<file path="src/rtl/x_frame_streamer_pkg.sv">
// Shared types and default sizing for the x-sample frame streamer.
package xstream_pkg;

  localparam int unsigned XS_WIDTH = 16;
  localparam int unsigned XS_LENX  = 64;

  typedef enum logic {
    FILL,
    SEND
  } xs_state_e;

  typedef logic bank_idx_t;

endpackage

</file>
<file path="src/rtl/x_frame_streamer_if.sv">
// Load-side and conv-engine-side valid/ready signals of the x frame streamer.
interface x_frame_streamer_if
  import xstream_pkg::*;
#(
  parameter int unsigned WIDTH = XS_WIDTH
);
  logic [WIDTH-1:0] ld_data_in;
  logic             ld_valid;
  logic             ld_ready;
  logic [WIDTH-1:0] m_data_out_x;
  logic             m_valid_x;
  logic             m_ready_x;

  modport master (
    output ld_data_in, ld_valid, m_ready_x,
    input  ld_ready, m_data_out_x, m_valid_x
  );

  modport slave (
    input  ld_data_in, ld_valid, m_ready_x,
    output ld_ready, m_data_out_x, m_valid_x
  );
endinterface

</file>
<file path="src/rtl/x_frame_streamer_bank.sv">
// One frame of LENX samples: synchronous write, combinational read.
module x_frame_bank #(
  parameter int unsigned WIDTH = 16,
  parameter int unsigned LENX  = 64,
  parameter int unsigned ADDRX = $clog2(LENX)
) (
  input  logic             clk,
  input  logic             we,
  input  logic [ADDRX-1:0] waddr,
  input  logic [WIDTH-1:0] wdata,
  input  logic [ADDRX-1:0] raddr,
  output logic [WIDTH-1:0] rdata
);
  logic [WIDTH-1:0] mem [LENX];

  always_ff @(posedge clk) begin
    if (we) mem[waddr] <= wdata;
  end

  assign rdata = mem[raddr];
endmodule

</file>
<file path="src/rtl/x_frame_streamer.sv">
// Collects one LENX-sample frame from the load port and streams it to a conv engine.
// XSTREAM_PINGPONG_EN: two banks so loading the next frame overlaps sending the current one.
module x_frame_streamer
  import xstream_pkg::*;
#(
  parameter int unsigned WIDTH = XS_WIDTH,
  parameter int unsigned LENX  = XS_LENX,
  parameter int unsigned ADDRX = $clog2(LENX)
) (
  input  logic                clk,
  input  logic                reset,
  x_frame_streamer_if.slave   xs,
  output logic                frame_done,
  output logic                busy
);
  localparam logic [ADDRX-1:0] LAST = ADDRX'(LENX - 1);

  logic             armed;
  logic             ld_rdy, m_vld;
  logic             ld_hs, send_hs;
  logic             fill_last, send_last;
  logic [ADDRX-1:0] fill_addr, send_addr;
  logic [WIDTH-1:0] rd_word;

  assign ld_hs     = xs.ld_valid && ld_rdy;
  assign send_hs   = m_vld && xs.m_ready_x;
  assign fill_last = (fill_addr == LAST);
  assign send_last = (send_addr == LAST);

  assign xs.ld_ready     = ld_rdy;
  assign xs.m_valid_x    = m_vld;
  // Gated so the bus reads 0 while idle and never follows fill writes.
  assign xs.m_data_out_x = m_vld ? rd_word : '0;

  // armed keeps ld_ready low while reset is held and for the first edge after.
  always_ff @(posedge clk or negedge reset) begin
    if (!reset) begin
      armed      <= 1'b0;
      fill_addr  <= '0;
      send_addr  <= '0;
      frame_done <= 1'b0;
    end else begin
      armed <= 1'b1;
      if (ld_hs)   fill_addr <= fill_last ? '0 : fill_addr + ADDRX'(1);
      if (send_hs) send_addr <= send_last ? '0 : send_addr + ADDRX'(1);
      frame_done <= send_hs && send_last;
    end
  end

`ifdef XSTREAM_PINGPONG_EN
  logic [1:0]       full, full_set, full_clr;
  bank_idx_t        fill_bank, send_bank;
  logic [WIDTH-1:0] rd_bank [2];

  // Set and clear always target different banks, so both may fire together.
  always_comb begin
    full_set = '0;
    full_clr = '0;
    if (ld_hs && fill_last)   full_set[fill_bank] = 1'b1;
    if (send_hs && send_last) full_clr[send_bank] = 1'b1;
  end

  assign ld_rdy = armed && !full[fill_bank];
  assign m_vld  = full[send_bank];

  always_ff @(posedge clk or negedge reset) begin
    if (!reset) begin
      full      <= '0;
      fill_bank <= '0;
      send_bank <= '0;
    end else begin
      full <= (full | full_set) & ~full_clr;
      if (ld_hs && fill_last)   fill_bank <= ~fill_bank;
      if (send_hs && send_last) send_bank <= ~send_bank;
    end
  end

  for (genvar b = 0; b < 2; b++) begin : g_bank
    x_frame_bank #(.WIDTH(WIDTH), .LENX(LENX), .ADDRX(ADDRX)) u_bank (
      .clk   (clk),
      .we    (ld_hs && (fill_bank == bank_idx_t'(b))),
      .waddr (fill_addr),
      .wdata (xs.ld_data_in),
      .raddr (send_addr),
      .rdata (rd_bank[b])
    );
  end

  assign rd_word = rd_bank[send_bank];
  assign busy    = (|full) || (fill_addr != '0) || frame_done;
`else
  xs_state_e state, state_nxt;

  always_ff @(posedge clk or negedge reset) begin
    if (!reset) state <= FILL;
    else        state <= state_nxt;
  end

  always_comb begin
    state_nxt = state;
    ld_rdy    = 1'b0;
    m_vld     = 1'b0;
    unique case (state)
      FILL: begin
        ld_rdy = armed;
        if (armed && xs.ld_valid && fill_last) state_nxt = SEND;
      end
      SEND: begin
        m_vld = 1'b1;
        if (xs.m_ready_x && send_last) state_nxt = FILL;
      end
      default: state_nxt = FILL;
    endcase
  end

  x_frame_bank #(.WIDTH(WIDTH), .LENX(LENX), .ADDRX(ADDRX)) u_bank (
    .clk   (clk),
    .we    (ld_hs),
    .waddr (fill_addr),
    .wdata (xs.ld_data_in),
    .raddr (send_addr),
    .rdata (rd_word)
  );

  assign busy = (state == SEND) || (fill_addr != '0) || frame_done;
`endif
endmodule

</file>
<file path="src/flat_wrapper.sv">
// flat-port wrapper written by rule: the top's interface ports become plain ports
module x_frame_streamer_flat import xstream_pkg::*;
#(
  parameter int unsigned WIDTH = XS_WIDTH,
  parameter int unsigned LENX  = XS_LENX,
  parameter int unsigned ADDRX = $clog2(LENX)
)
  (clk, reset, frame_done, busy, xs_ld_data_in, xs_ld_valid, xs_m_ready_x, xs_ld_ready, xs_m_data_out_x, xs_m_valid_x);
  x_frame_streamer_if #(.WIDTH(WIDTH)) xs_i ();
  input  logic clk;
  input  logic reset;
  output logic frame_done;
  output logic busy;
  input wire logic [$bits(xs_i.ld_data_in)-1:0] xs_ld_data_in;
  input wire logic [$bits(xs_i.ld_valid)-1:0] xs_ld_valid;
  input wire logic [$bits(xs_i.m_ready_x)-1:0] xs_m_ready_x;
  output wire logic [$bits(xs_i.ld_ready)-1:0] xs_ld_ready;
  output wire logic [$bits(xs_i.m_data_out_x)-1:0] xs_m_data_out_x;
  output wire logic [$bits(xs_i.m_valid_x)-1:0] xs_m_valid_x;
  assign xs_i.ld_data_in = xs_ld_data_in;
  assign xs_i.ld_valid = xs_ld_valid;
  assign xs_i.m_ready_x = xs_m_ready_x;
  assign xs_ld_ready = xs_i.ld_ready;
  assign xs_m_data_out_x = xs_i.m_data_out_x;
  assign xs_m_valid_x = xs_i.m_valid_x;
  x_frame_streamer #(.WIDTH(WIDTH), .LENX(LENX), .ADDRX(ADDRX)) u_core (.clk(clk), .reset(reset), .xs(xs_i), .frame_done(frame_done), .busy(busy));
endmodule
</file>
<file path="config.mk">
export PLATFORM = asap7
export DESIGN_NAME = x_frame_streamer_flat
export DESIGN_NICKNAME = d
export VERILOG_FILES = /design/src/rtl/x_frame_streamer_pkg.sv /design/src/rtl/x_frame_streamer_if.sv /design/src/rtl/x_frame_streamer_bank.sv /design/src/rtl/x_frame_streamer.sv /design/src/flat_wrapper.sv
export SDC_FILE = /design/constraint.sdc
export NUM_CORES = 1
export LEC_CHECK = 0
export ABC_AREA = 0
export BUFFER_PORTS_ARGS = -buffer_cell BUFx2_ASAP7_75t_R
export CAP_MARGIN = 20
export CORE_MARGIN = 1
export CORE_UTILIZATION = 56
export CORNER = BC
export CTS_CLUSTER_SIZE = 16
export DETAILED_ROUTE_END_ITERATION = 10
export GPL_TIMING_DRIVEN = 0
export PLACE_DENSITY = 0.81
export SLEW_MARGIN = 15
export SYNTH_ARGS = -nofsm -noshare
export SYNTH_HDL_FRONTEND = slang
export SYNTH_HIERARCHICAL = 1
export SYNTH_MINIMUM_KEEP_SIZE = 0
export SYNTH_SLANG_ARGS = --single-unit
export TNS_END_PERCENT = 1
</file>
<file path="constraint.sdc">
# times in ps, capacitances in fF
create_clock -name clk -period 330 [get_ports clk]
set_clock_uncertainty 5 [all_clocks]
set_input_delay 0 -clock clk [delete_from_list [all_inputs] [get_ports clk]]
set_output_delay 0 -clock clk [all_outputs]
set_load 10 [all_outputs]
</file>
==> out/summary.txt, run 1 <==
status = finished with violations
failing checks = negative setup slack
drt pass-1 iters = 5
register area = 304.3 um2
Routed M2 length = 6.351 mm
Max Clk Rate = 2.500 GHz
Distinct cells, synth = 38
startpoint types = flop
most frequent cells in the layout = AO21x1, DFFHQNx1, NOR2x1
Max Fanout on Critical Path = 10
hold endpoint = u_core/u_bank/mem[14][13]
CP Capture Type = output port
Yosys Warn Count = 34
CTS Buf Count = 74
num ports = 40
worst skew pair latency = 80 ps
Die Span Y = 37.02 um
Syn Area/Cell = 0.1267 um2
unrepaired setup endpoints after global routing = yes
Max-Cap Viols = 0
crit share post-route = 1.212
via density per instance = 9.173
CP max stage cell = DFFASRHQNx1
Max Slew Vio Count = 0
Synth Cell Area = 686.8 um2
crit path kind = reg2out
Worst Hold Depth = 6
Setup violations, final = 16
sequential area share after synthesis = 0.4430
largest net degree at the start of global routing = 18
share of cells above drive strength 1 = 0.2408
vias in the first global route = 45330
# H-tree levels = 3
Starting Density = 0.5635
Mapped Cells = 5421
Diodes inserted = 0
minimum clock period = 400.0 ps
final wirelength = 23.50 mm
FFs w/ async S/R, synth = 0.01444
fill count = 5986
ranking of synthesized cells by area = DFFHQNx1, AO21x1, NOR2x1
Detail Placement HPWL = 16.62 mm
Die Wd = 37.02 um
Max-slew headroom = 0.7719
drt drc = 0
Non-Filler Instances = 5992
Core ar. = 0.001219 mm2
Worst Path Required = 325 ps
hold_sp = xs_ld_data_in[13]
Area Overhead vs Synth = 7.685%
synthesized flop and latch total = 1039
Leak = 472.3 nW
Power Dens Cells = 33910 mW/mm2
Synth area leader = DFFHQNx1
CP max stage delay = 48 ps
Reg2Reg Setup Slack = 5 ps
Clk pin slew, worst setup/hold paths = 11 ps
worst-case reg-to-reg path depth = 10
PortBufs = 23
grt total ovfl = 0
first-pass GRT wire length = 31.42 mm
CTS tree = built
cell count after placement = 5782
post-route ant nets = 0
worst-path cell chain = INVx3 -> AND2x4 -> BUFx6f -> BUFx12f -> OA211x2 -> OR5x1 -> AO33x2 -> AO21x1 -> AND2x2 -> BUFx3
WL M4 = 5.314 mm
r2r endpoint = u_core/u_bank/mem[14][14]
via count = 54970
initial drt markers = 1655
die footprint = 0.001370 mm2
dpl ws = -41.85 ps
Site Rows = 129
min setup slack post-route = -70.01 ps
Worst EP arrival = 395 ps
Routed M3 length = 10.22 mm
area taken by multi-input logic gates = 328.7 um2
actual slew at the worst max-slew pin = 72.99 ps
fin nets = 5683
Synth top area share = 0.4348
Routed wire per std cell = 3.922 um
GRT Total Usage = 0.1993
Min-Delay Path Class = in2reg
commonest non-fill, non-tap cell in the layout = AO21x1
CTS Buffer Depth = 3
Post-synth top flop = DFFHQNx1
Worst R2R Start = u_core/armed
RD Place Congestion = 0.7004
CTS root buf = BUFx8
Peak VDD IR = 12.01 mV
Fin. Hold Viols = 0
Clock Sinks = 1039
[Yosys cell counts (23+ instances only)]
cell type	instances
AO21x1	1053
AND2x2	96
NAND2x1	624
OR4x1	70
DFFHQNx1	1024
BUFx3	31
NOR2x1	998
OA21x2	38
OR5x1	40
OR2x2	23
AO33x2	81
BUFx2	475
OR3x1	25
INVx1	357
OA211x2	341
[report_power, final]
| part | total [W] | leakage [nW] | switching [W] | internal (W) |
|---|---|---|---|---|
| clock | 0.00379 | 24.2 | 0.00174 | 0.00205 |
| combinational | 0.0113 | 311 | 0.00583 | 0.00546 |
| sequential | 0.0100 | 137 | 0.00159 | 0.00840 |
| total | 0.0251 | 472 | 0.00916 | 0.0159 |
[stage by stage]
| stage | TNS [ps] | util | power [W] | area (um2) | hold slack (ps) |
|---|---|---|---|---|---|
| floorplan | 0 | - | 0.01827 | 687.5 | -21.90 |
| CTS | -1048 | 0.6057 | 0.02454 | 738.2 | 1.448 |
| detailed placement | -500.6 | 0.5732 | 0.02043 | 698.6 | 0.2010 |
| finish | -1059 | 0.6068 | 0.02508 | 739.6 | 9.033 |
| global route | -1124 | 0.6068 | 0.02530 | 739.6 | 3.524 |
| global placement | -490.1 | 0.5732 | 0.02035 | 698.6 | -0.02111 |
[per-layer routing]
metal | global-route usage | share of wire | up-vias
M7 | 0.003012 | 0.0014 | -
M6 | 0.01971 | 0.013 | 16
M5 | 0.06954 | 0.054 | 142
M4 | 0.1257 | 0.23 | 945
M3 | 0.3690 | 0.43 | 6526
M2 | 0.4093 | 0.27 | 28910
M1 | - | - | 18430
[worst max-delay path by stage]
stage | start | to | cells after the start
5_1_grt | u_core/send_addr[1] | xs_m_data_out_x[1] | 10
4_1_cts | u_core/send_addr[1] | xs_m_data_out_x[13] | 11
2_1_floorplan | u_core/send_addr[1] | xs_m_data_out_x[14] | 10
3_3_place_gp | u_core/send_addr[1] | xs_m_data_out_x[4] | 11
3_5_place_dp | u_core/send_addr[1] | xs_m_data_out_x[9] | 11
6_report | u_core/send_addr[1] | xs_m_data_out_x[1] | 10
[sequential cells by signal, indices dropped and copies added, names as in the netlist]
register           cells
u_core/armed           1
u_core/fill_addr       6
u_core/frame_done      1
u_core/send_addr       6
u_core/state           1
u_core/u_bank/mem   1024
[final cells by class]
| cell class | count | share of cell area |
|---|---|---|
| timing repair buffer | 151 | 0.01616 |
| inverter | 360 | 0.02151 |
| tap | 323 | 0.01273 |
| clock inverter | 1 | 0.0005125 |
| clock buffer | 81 | 0.03239 |
| multi-input combinational | 3508 | 0.4444 |
| buffer | 513 | 0.05993 |
| sequential | 1039 | 0.4114 |
| tie | 16 | 0.0009462 |
[worst max-delay path: cells and delay by family (launching register included)]
family	cells	cell delay, ps
buffers and inverters	4	75
flip-flops	1	48
AO/OA/AOI/OAI	3	90
AND/OR/NAND/NOR	3	79
[cell families after synthesis]
kind of cell / Yosys count / synth area share
and+or+nand+nor: 1930 / 0.2501
buffers and inverters: 873 / 0.07884
DFF: 1039 / 0.4430
other: 1 / 0.00006368
AOI/OAI and AO/OA: 1567 / 0.2253
xor gates and xnor gates: 11 / 0.002611
[timing repair]
item                                     CTS  global route
hold buffers                             112             0
gates resized for setup                  220            44
cloned                                     3             0
setup buffers                             11             2
pin swaps                                 13            19
endpoints found under the hold margin   1053             0
endpoints found under the setup margin    16            17
Power figures use the tool's default switching activity.
==> inputs of run 2 (changes only) <==
Settings changed: HOLD_SLACK_MARGIN set to 12.0.
==> run 2 against run 1 <==
Compared with the run above: the flow still finishes with violations (negative setup slack); final cell count up 0.23%; die area unchanged; worst hold slack better by 11 ps; count of clock-buffer cells in the layout unchanged; non-clock buffer count up 14; global-route usage about the same; flip-flop and latch count unchanged; fmax down 0.73%; register-to-register slack worse by 4 ps; first-iteration DRC count down 6.8%; sequential power about the same; clock power about the same.
==> out/summary.txt, run 2 (synthesis results as in run 1) <==
status = finished with violations
failing checks = negative setup slack
WL M4 = 5.337 mm (+0.43%)
share of cells above drive strength 1 = 0.2425 (+0.001694)
crit path kind = reg2out
die footprint = 0.001370 mm2 (unchanged)
Net Switching = 0.009164 W (about the same)
Setup violations, final = 16 (unchanged)
Starting Density = 0.5635 (unchanged)
unrepaired setup endpoints after global routing = yes
Clk pwr share = 0.151 (about the same)
PortBufs = 23 (unchanged)
CTS Buffer Depth = 3 (unchanged)
Routed wire per std cell = 3.916 um (-0.15%)
GR Util M3 = 0.3692 (about the same)
Worst Hold Depth = 7 (+1)
worst-case reg-to-reg path depth = 8 (-2)
via density per instance = 9.161 (-0.13%)
most frequent cells in the layout = AO21x1, DFFHQNx1, NOR2x1
Area Overhead vs Synth = 7.801%
Leak = 472.6 nW (about the same)
Worst R2R Start = u_core/fill_addr[0]
total design power = 0.02507 W (about the same)
dpl ws = -41.85 ps (unchanged)
CTS tree = built
CTS root buf = BUFx8
Die Wd = 37.02 um (unchanged)
Min-Delay Path Class = in2reg
GR M4 Demand/Resource = 0.1270 (+0.001347)
Fin. Hold Viols = 0 (unchanged)
CTS Buf Count = 74 (unchanged)
Detail Placement HPWL = 16.62 mm (unchanged)
worst skew pair latency = 81 ps (about the same)
Site Rows = 129 (unchanged)
setup_tns = -1053 ps (+5.770 ps)
hold endpoint = u_core/u_bank/mem[14][13]
via count = 55020 (+0.10%)
Reg2Reg Setup Slack = 0.9 ps (-4 ps)
Max Slew Vio Count = 0 (unchanged)
Max-slew headroom = 0.7695 (-0.002395)
initial drt markers = 1542 (-6.8%)
Clock Sinks = 1039 (unchanged)
GRT Total Usage = 0.1993 (about the same)
Diodes inserted = 0 (unchanged)
post-route ant nets = 0 (unchanged)
fill count = 5985 (-0.017%)
Worst EP arrival = 398 ps (+3 ps)
Routed M3 length = 10.22 mm (about the same)
Die Span Y = 37.02 um (unchanged)
actual slew at the worst max-slew pin = 73.76 ps (+0.7664 ps)
Reg power frac = 0.399 (about the same)
Top Registers = u_core/u_bank/mem: 1024 flops, u_core/fill_addr: 6 flops, u_core/send_addr: 6 flops
Core ar. = 0.001219 mm2 (unchanged)
Routed M2 length = 6.364 mm (+0.20%)
Power Dens Cells = 33860 mW/mm2 (-0.16%)
Peak VDD IR = 12.01 mV (about the same)
# H-tree levels = 3 (unchanged)
final wirelength = 23.52 mm (about the same)
drt drc = 0 (unchanged)
Internal Power = 0.01590 W (about the same)
Worst Path Required = 325 ps (about the same)
max reg flops = 1024 (unchanged)
commonest non-fill, non-tap cell in the layout = AO21x1
placed cell areas = 698.6 um2 (unchanged)
vias in the first global route = 45450 (+0.28%)
GR M2 Demand/Resource = 0.4081 (-0.001250)
r2r endpoint = u_core/u_bank/mem[6][11]
min setup slack post-route = -72.94 ps (-2.935 ps)
startpoint types = flop
grt total ovfl = 0 (unchanged)
RD Place Congestion = 0.7004 (unchanged)
minimum clock period = 402.9 ps (+2.935 ps)
largest net degree at the start of global routing = 18 (unchanged)
Comb power frac = 0.450 (about the same)
Clk pin slew, worst setup/hold paths = 11 ps (about the same)
post-route cell area = 740.4 um2 (+0.11%)
Max Fanout on Critical Path = 10 (unchanged)
first-pass GRT wire length = 31.45 mm (about the same)
num ports = 40 (unchanged)
Sw Share = 0.3655 (about the same)
Max-Cap Viols = 0 (unchanged)
Biggest register = u_core/u_bank/mem
hold_sp = xs_ld_data_in[13]
Max Clk Rate = 2.482 GHz (-0.73%)
Most Used Layer, Global Route = M2
CP Capture Type = output port
drt pass-1 iters = 5 (unchanged)
crit share post-route = 1.221 (+0.008895)
fin nets = 5697 (+0.25%)
run 2: power groups by stage:
stage / Clock (W) / Combinational [W] / Sequential (W)
2_1_floorplan: 0 / 0.00830 / 0.00997
3_3_place_gp: 0 / 0.0102 / 0.0101
3_5_place_dp: 0 / 0.0103 / 0.0101
4_1_cts: 0.00374 / 0.0108 / 0.00997
5_1_grt: 0.00388 / 0.0113 / 0.0101
6_report: 0.00379 / 0.0113 / 0.0100
run 2: worst max path at each step:
stage,from,end,slack (ps),depth (start not counted)
3_3_place_gp,u_core/send_addr[1],xs_m_data_out_x[4],-42,11
2_1_floorplan,u_core/send_addr[1],xs_m_data_out_x[14],59,10
5_1_grt,u_core/send_addr[1],xs_m_data_out_x[1],-76,10
4_1_cts,u_core/send_addr[1],xs_m_data_out_x[13],-68,11
3_5_place_dp,u_core/send_addr[1],xs_m_data_out_x[9],-42,11
6_report,u_core/send_addr[1],xs_m_data_out_x[1],-73,10
run 2: what timing repair did:
| item | 4_1_cts | 5_1_grt |
|---|---|---|
| hold buffers | 128 | 0 |
| endpoints found under the setup margin | 16 | 16 |
| resized for setup | 220 | 36 |
| hold endpoints to repair | 1053 | 0 |
| gates cloned | 3 | 0 |
| pin swaps | 13 | 17 |
| setup buffers | 11 | 0 |
run 2: stage by stage:
stage | instances | utilization | hold slack (ps)
4_1_cts | 6006 | 0.6066 | 12.29
6_report | 6006 | 0.6075 | 20.17
3_3_place_gp | 5782 | 0.5732 | -0.02111
5_1_grt | 6006 | 0.6075 | 14.93
3_5_place_dp | 5782 | 0.5732 | 0.2010
2_1_floorplan | 5436 | - | -21.90
run 2: layer usage:
layer,vias up,part of all wire
M1,18460,-
M2,28950,0.27
M3,6517,0.43
M4,926,0.23
M5,159,0.054
M6,12,0.012
M7,-,0.0014
run 2: worst max-delay path: stages (launching register included):
cell and delay, ps:
DFFASRHQNx1 49, INVx3 18, AND2x4 22, BUFx6f 18
BUFx12f 20, OA211x2 32, OR5x1 39, AO33x2 35
AO21x1 24, AND2x2 18, BUFx3 20
run 2: cell type report:
cell class                      count  area, um2  share of cell area
Timing Repair Buffer              165      13.02             0.01758
Tie cell                           16     0.6998           0.0009452
Multi-Input combinational cell   3508      328.6              0.4438
Sequential cell                  1039      304.3              0.4110
Clock inverter                      1     0.3791           0.0005120
Tap cell                          323      9.419             0.01272
Buffer                            513      44.13             0.05961
Clock buffer                       81      23.95             0.03235
Inverter                          360      15.91             0.02148
==> inputs of run 3 (changes only) <==
Clock period 330 ps to 430 ps, I/O delays scaled along.
==> run 3 against run 2 <==
Compared with the run above: global-route usage is 0.081 points lower; highest routed layer unchanged; combinational power is 26% lower; power is 25% lower; the flow still finishes with violations (negative setup slack); die area stayed put; worst hold slack better by 0.16 ps.
==> out/summary.txt, run 3 (synthesis results as in run 1) <==
Setup violations, final = 3 (-13)
Non-Filler Instances = 5998 (-0.13%)
Reg power frac = 0.406 (+0.007)
unrepaired setup endpoints after global routing = yes
CP max stage cell = DFFASRHQNx1
commonest non-fill, non-tap cell in the layout = AO21x1
initial drt markers = 1600 (+3.8%)
Die Span Y = 37.02 um (unchanged)
post-route cell area = 733.2 um2 (-0.97%)
fill count = 6062 (+1.3%)
Internal Power = 0.01195 W (-25%)
Detail Placement HPWL = 16.62 mm (unchanged)
CTS tree = built
most used cell, CP = BUFx2
grt total ovfl = 0 (unchanged)
Biggest register = u_core/u_bank/mem
placed cell areas = 698.6 um2 (unchanged)
CP Capture Type = output port
Comb power frac = 0.440 (-0.010)
status = finished with violations
CP top delay family = buffers and inverters
Clk pin slew, worst setup/hold paths = 11 ps (about the same)
first-pass GRT wire length = 31.31 mm (-0.44%)
crit share post-route = 1.004
Worst Hold Depth = 7 (unchanged)
CP max stage delay = 49 ps (about the same)
crit path buf inv count = 5 (+1)
worst-case reg-to-reg path depth = 10 (+2)
Clock Sinks = 1039 (unchanged)
crit path kind = reg2out
path length in cells of the critical path = 11 (+1)
Fin. Hold Viols = 0 (unchanged)
Diodes inserted = 0 (unchanged)
Max Slew Vio Count = 0 (unchanged)
worst skew pair latency = 80 ps (about the same)
hold_sp = xs_ld_data_in[0]
cell count after placement = 5782 (unchanged)
Max Fanout on Critical Path = 10 (unchanged)
Die Wd = 37.02 um (unchanged)
drt pass-1 iters = 4 (-1)
startpoint types = flop
final wirelength = 23.41 mm (-0.48%)
worst-path cell chain = INVx3 -> INVx2 -> AND2x4 -> BUFx6f -> BUFx2 -> OA211x2 -> OR5x1 -> AO33x2 -> AO21x1 -> AND2x2 -> BUFx2
Worst Path Required = 425 ps (+100 ps)
CTS Buffer Depth = 3 (unchanged)
Worst EP arrival = 427 ps (+29 ps)
Min-Delay Path Class = in2reg
Power Dens Cells = 25790 mW/mm2 (-24%)
setup_tns = -4.547 ps (+1048 ps)
Max Clk Rate = 2.316 GHz
minimum clock period = 431.8 ps
PortBufs = 23 (unchanged)
Peak VDD IR = 9.682 mV (-19%)
Routed wire per std cell = 3.902 um (-0.35%)
die footprint = 0.001370 mm2 (unchanged)
largest net degree at the start of global routing = 18 (unchanged)
share of cells above drive strength 1 = 0.2398 (-0.002654)
via count = 54820 (-0.37%)
fin nets = 5689 (-0.14%)
RD Place Congestion = 0.7004 (unchanged)
Site Rows = 129 (unchanged)
most frequent cells in the layout = AO21x1, DFFHQNx1, NOR2x1
Leak = 464.1 nW (-1.8%)
Max-Cap Viols = 0 (unchanged)
Sw Share = 0.3682 (+0.002634)
Worst R2R Start = u_core/fill_addr[0]
CTS root buf = BUFx8
num ports = 40 (unchanged)
# H-tree levels = 3 (unchanged)
failing checks = negative setup slack
Max-slew headroom = 0.7494 (-0.02010)
actual slew at the worst max-slew pin = 80.19 ps (+6.434 ps)
Top Registers = u_core/u_bank/mem: 1024 flops, u_core/fill_addr: 6 flops, u_core/send_addr: 6 flops
via density per instance = 9.139 (-0.24%)
Area Overhead vs Synth = 6.753%
Starting Density = 0.5635 (unchanged)
drt drc = 0 (unchanged)
Clk pwr share = 0.154 (+0.003)
Core ar. = 0.001219 mm2 (unchanged)
vias in the first global route = 45280 (-0.39%)
GRT Total Usage = 0.1985 (-0.0008111)
Net Switching = 0.006963 W (-24%)
CTS Buf Count = 74 (unchanged)
post-route ant nets = 0 (unchanged)
min setup slack post-route = -1.754 ps (+71.19 ps)
max reg flops = 1024 (unchanged)
CP Launch Point = u_core/send_addr[1]
==> run 3: timing repair <==
item,4_1_cts,5_1_grt
hold buffers,131,0
pin swaps,0,2
setup buffers,1,2
resized for setup,16,13
hold endpoints to repair,1053,0
setup endpoints to repair,16,11
==> run 3: final cells by class <==
| cell class | count | area (um2) | share of cell area |
|---|---|---|---|
| plain buffers | 513 | 38.71 | 0.05280 |
| flip-flops and latches | 1039 | 304.3 | 0.4150 |
| tie cells | 16 | 0.6998 | 0.0009545 |
| clock inverters | 1 | 0.3791 | 0.0005170 |
| multi-input cells | 3508 | 328.4 | 0.4478 |
| repair buffers | 157 | 11.52 | 0.01571 |
| inverters | 360 | 15.88 | 0.02166 |
| well taps | 323 | 9.419 | 0.01285 |
| clock buffers | 81 | 23.95 | 0.03267 |
==> run 3: final timing paths <==
path,endpoint,slack (ps)
hold / removal,u_core/u_bank/mem[12][0],20
max in group asynchronous,u_core/send_addr[5],375
hold reg to reg,u_core/u_bank/mem[6][6],42
setup reg to reg,u_core/u_bank/mem[14][14],89
setup / recovery,xs_m_data_out_x[1],-2
min in group asynchronous,u_core/fill_addr[4],26
==> run 3: layer usage <==
metal,vias to the layer above,track usage,routed length [um]
M7,-,0.003419,53
M6,26,0.01853,300
M5,173,0.06892,1285
M4,965,0.1233,5368
M3,6506,0.3673,10130
M2,28700,0.4106,6271
M1,18440,-,-
==> run 3: worst min-delay path, cell delays in order <==
cell and delay [ps]:
BUFx2 10, BUFx2 12, BUFx2 12, BUFx2 13, BUFx2 15, BUFx2 26, AO21x1 23
==> run 3: metrics by stage <==
step | util | worst slack, ps | total power, W | hold slack [ps]
after global routing | 0.6016 | -2.521 | 0.01908 | 15.38
after detailed placement | 0.5732 | 58.15 | 0.01568 | 0.2010
after global placement | 0.5732 | 57.98 | 0.01562 | -0.02111
final | 0.6016 | -1.754 | 0.01891 | 20.33
after CTS | 0.6013 | -0.8828 | 0.01855 | 12.29
after floorplan | - | 159.2 | 0.01402 | -21.90
==> run 3: power groups by stage <==
stage | sequential [W] | clock (W) | combinational [W]
4_1_cts | 0.00766 | 0.00287 | 0.00802
3_3_place_gp | 0.00776 | 0 | 0.00786
5_1_grt | 0.00773 | 0.00298 | 0.00837
6_report | 0.00768 | 0.00291 | 0.00833
3_5_place_dp | 0.00776 | 0 | 0.00792
2_1_floorplan | 0.00765 | 0 | 0.00637
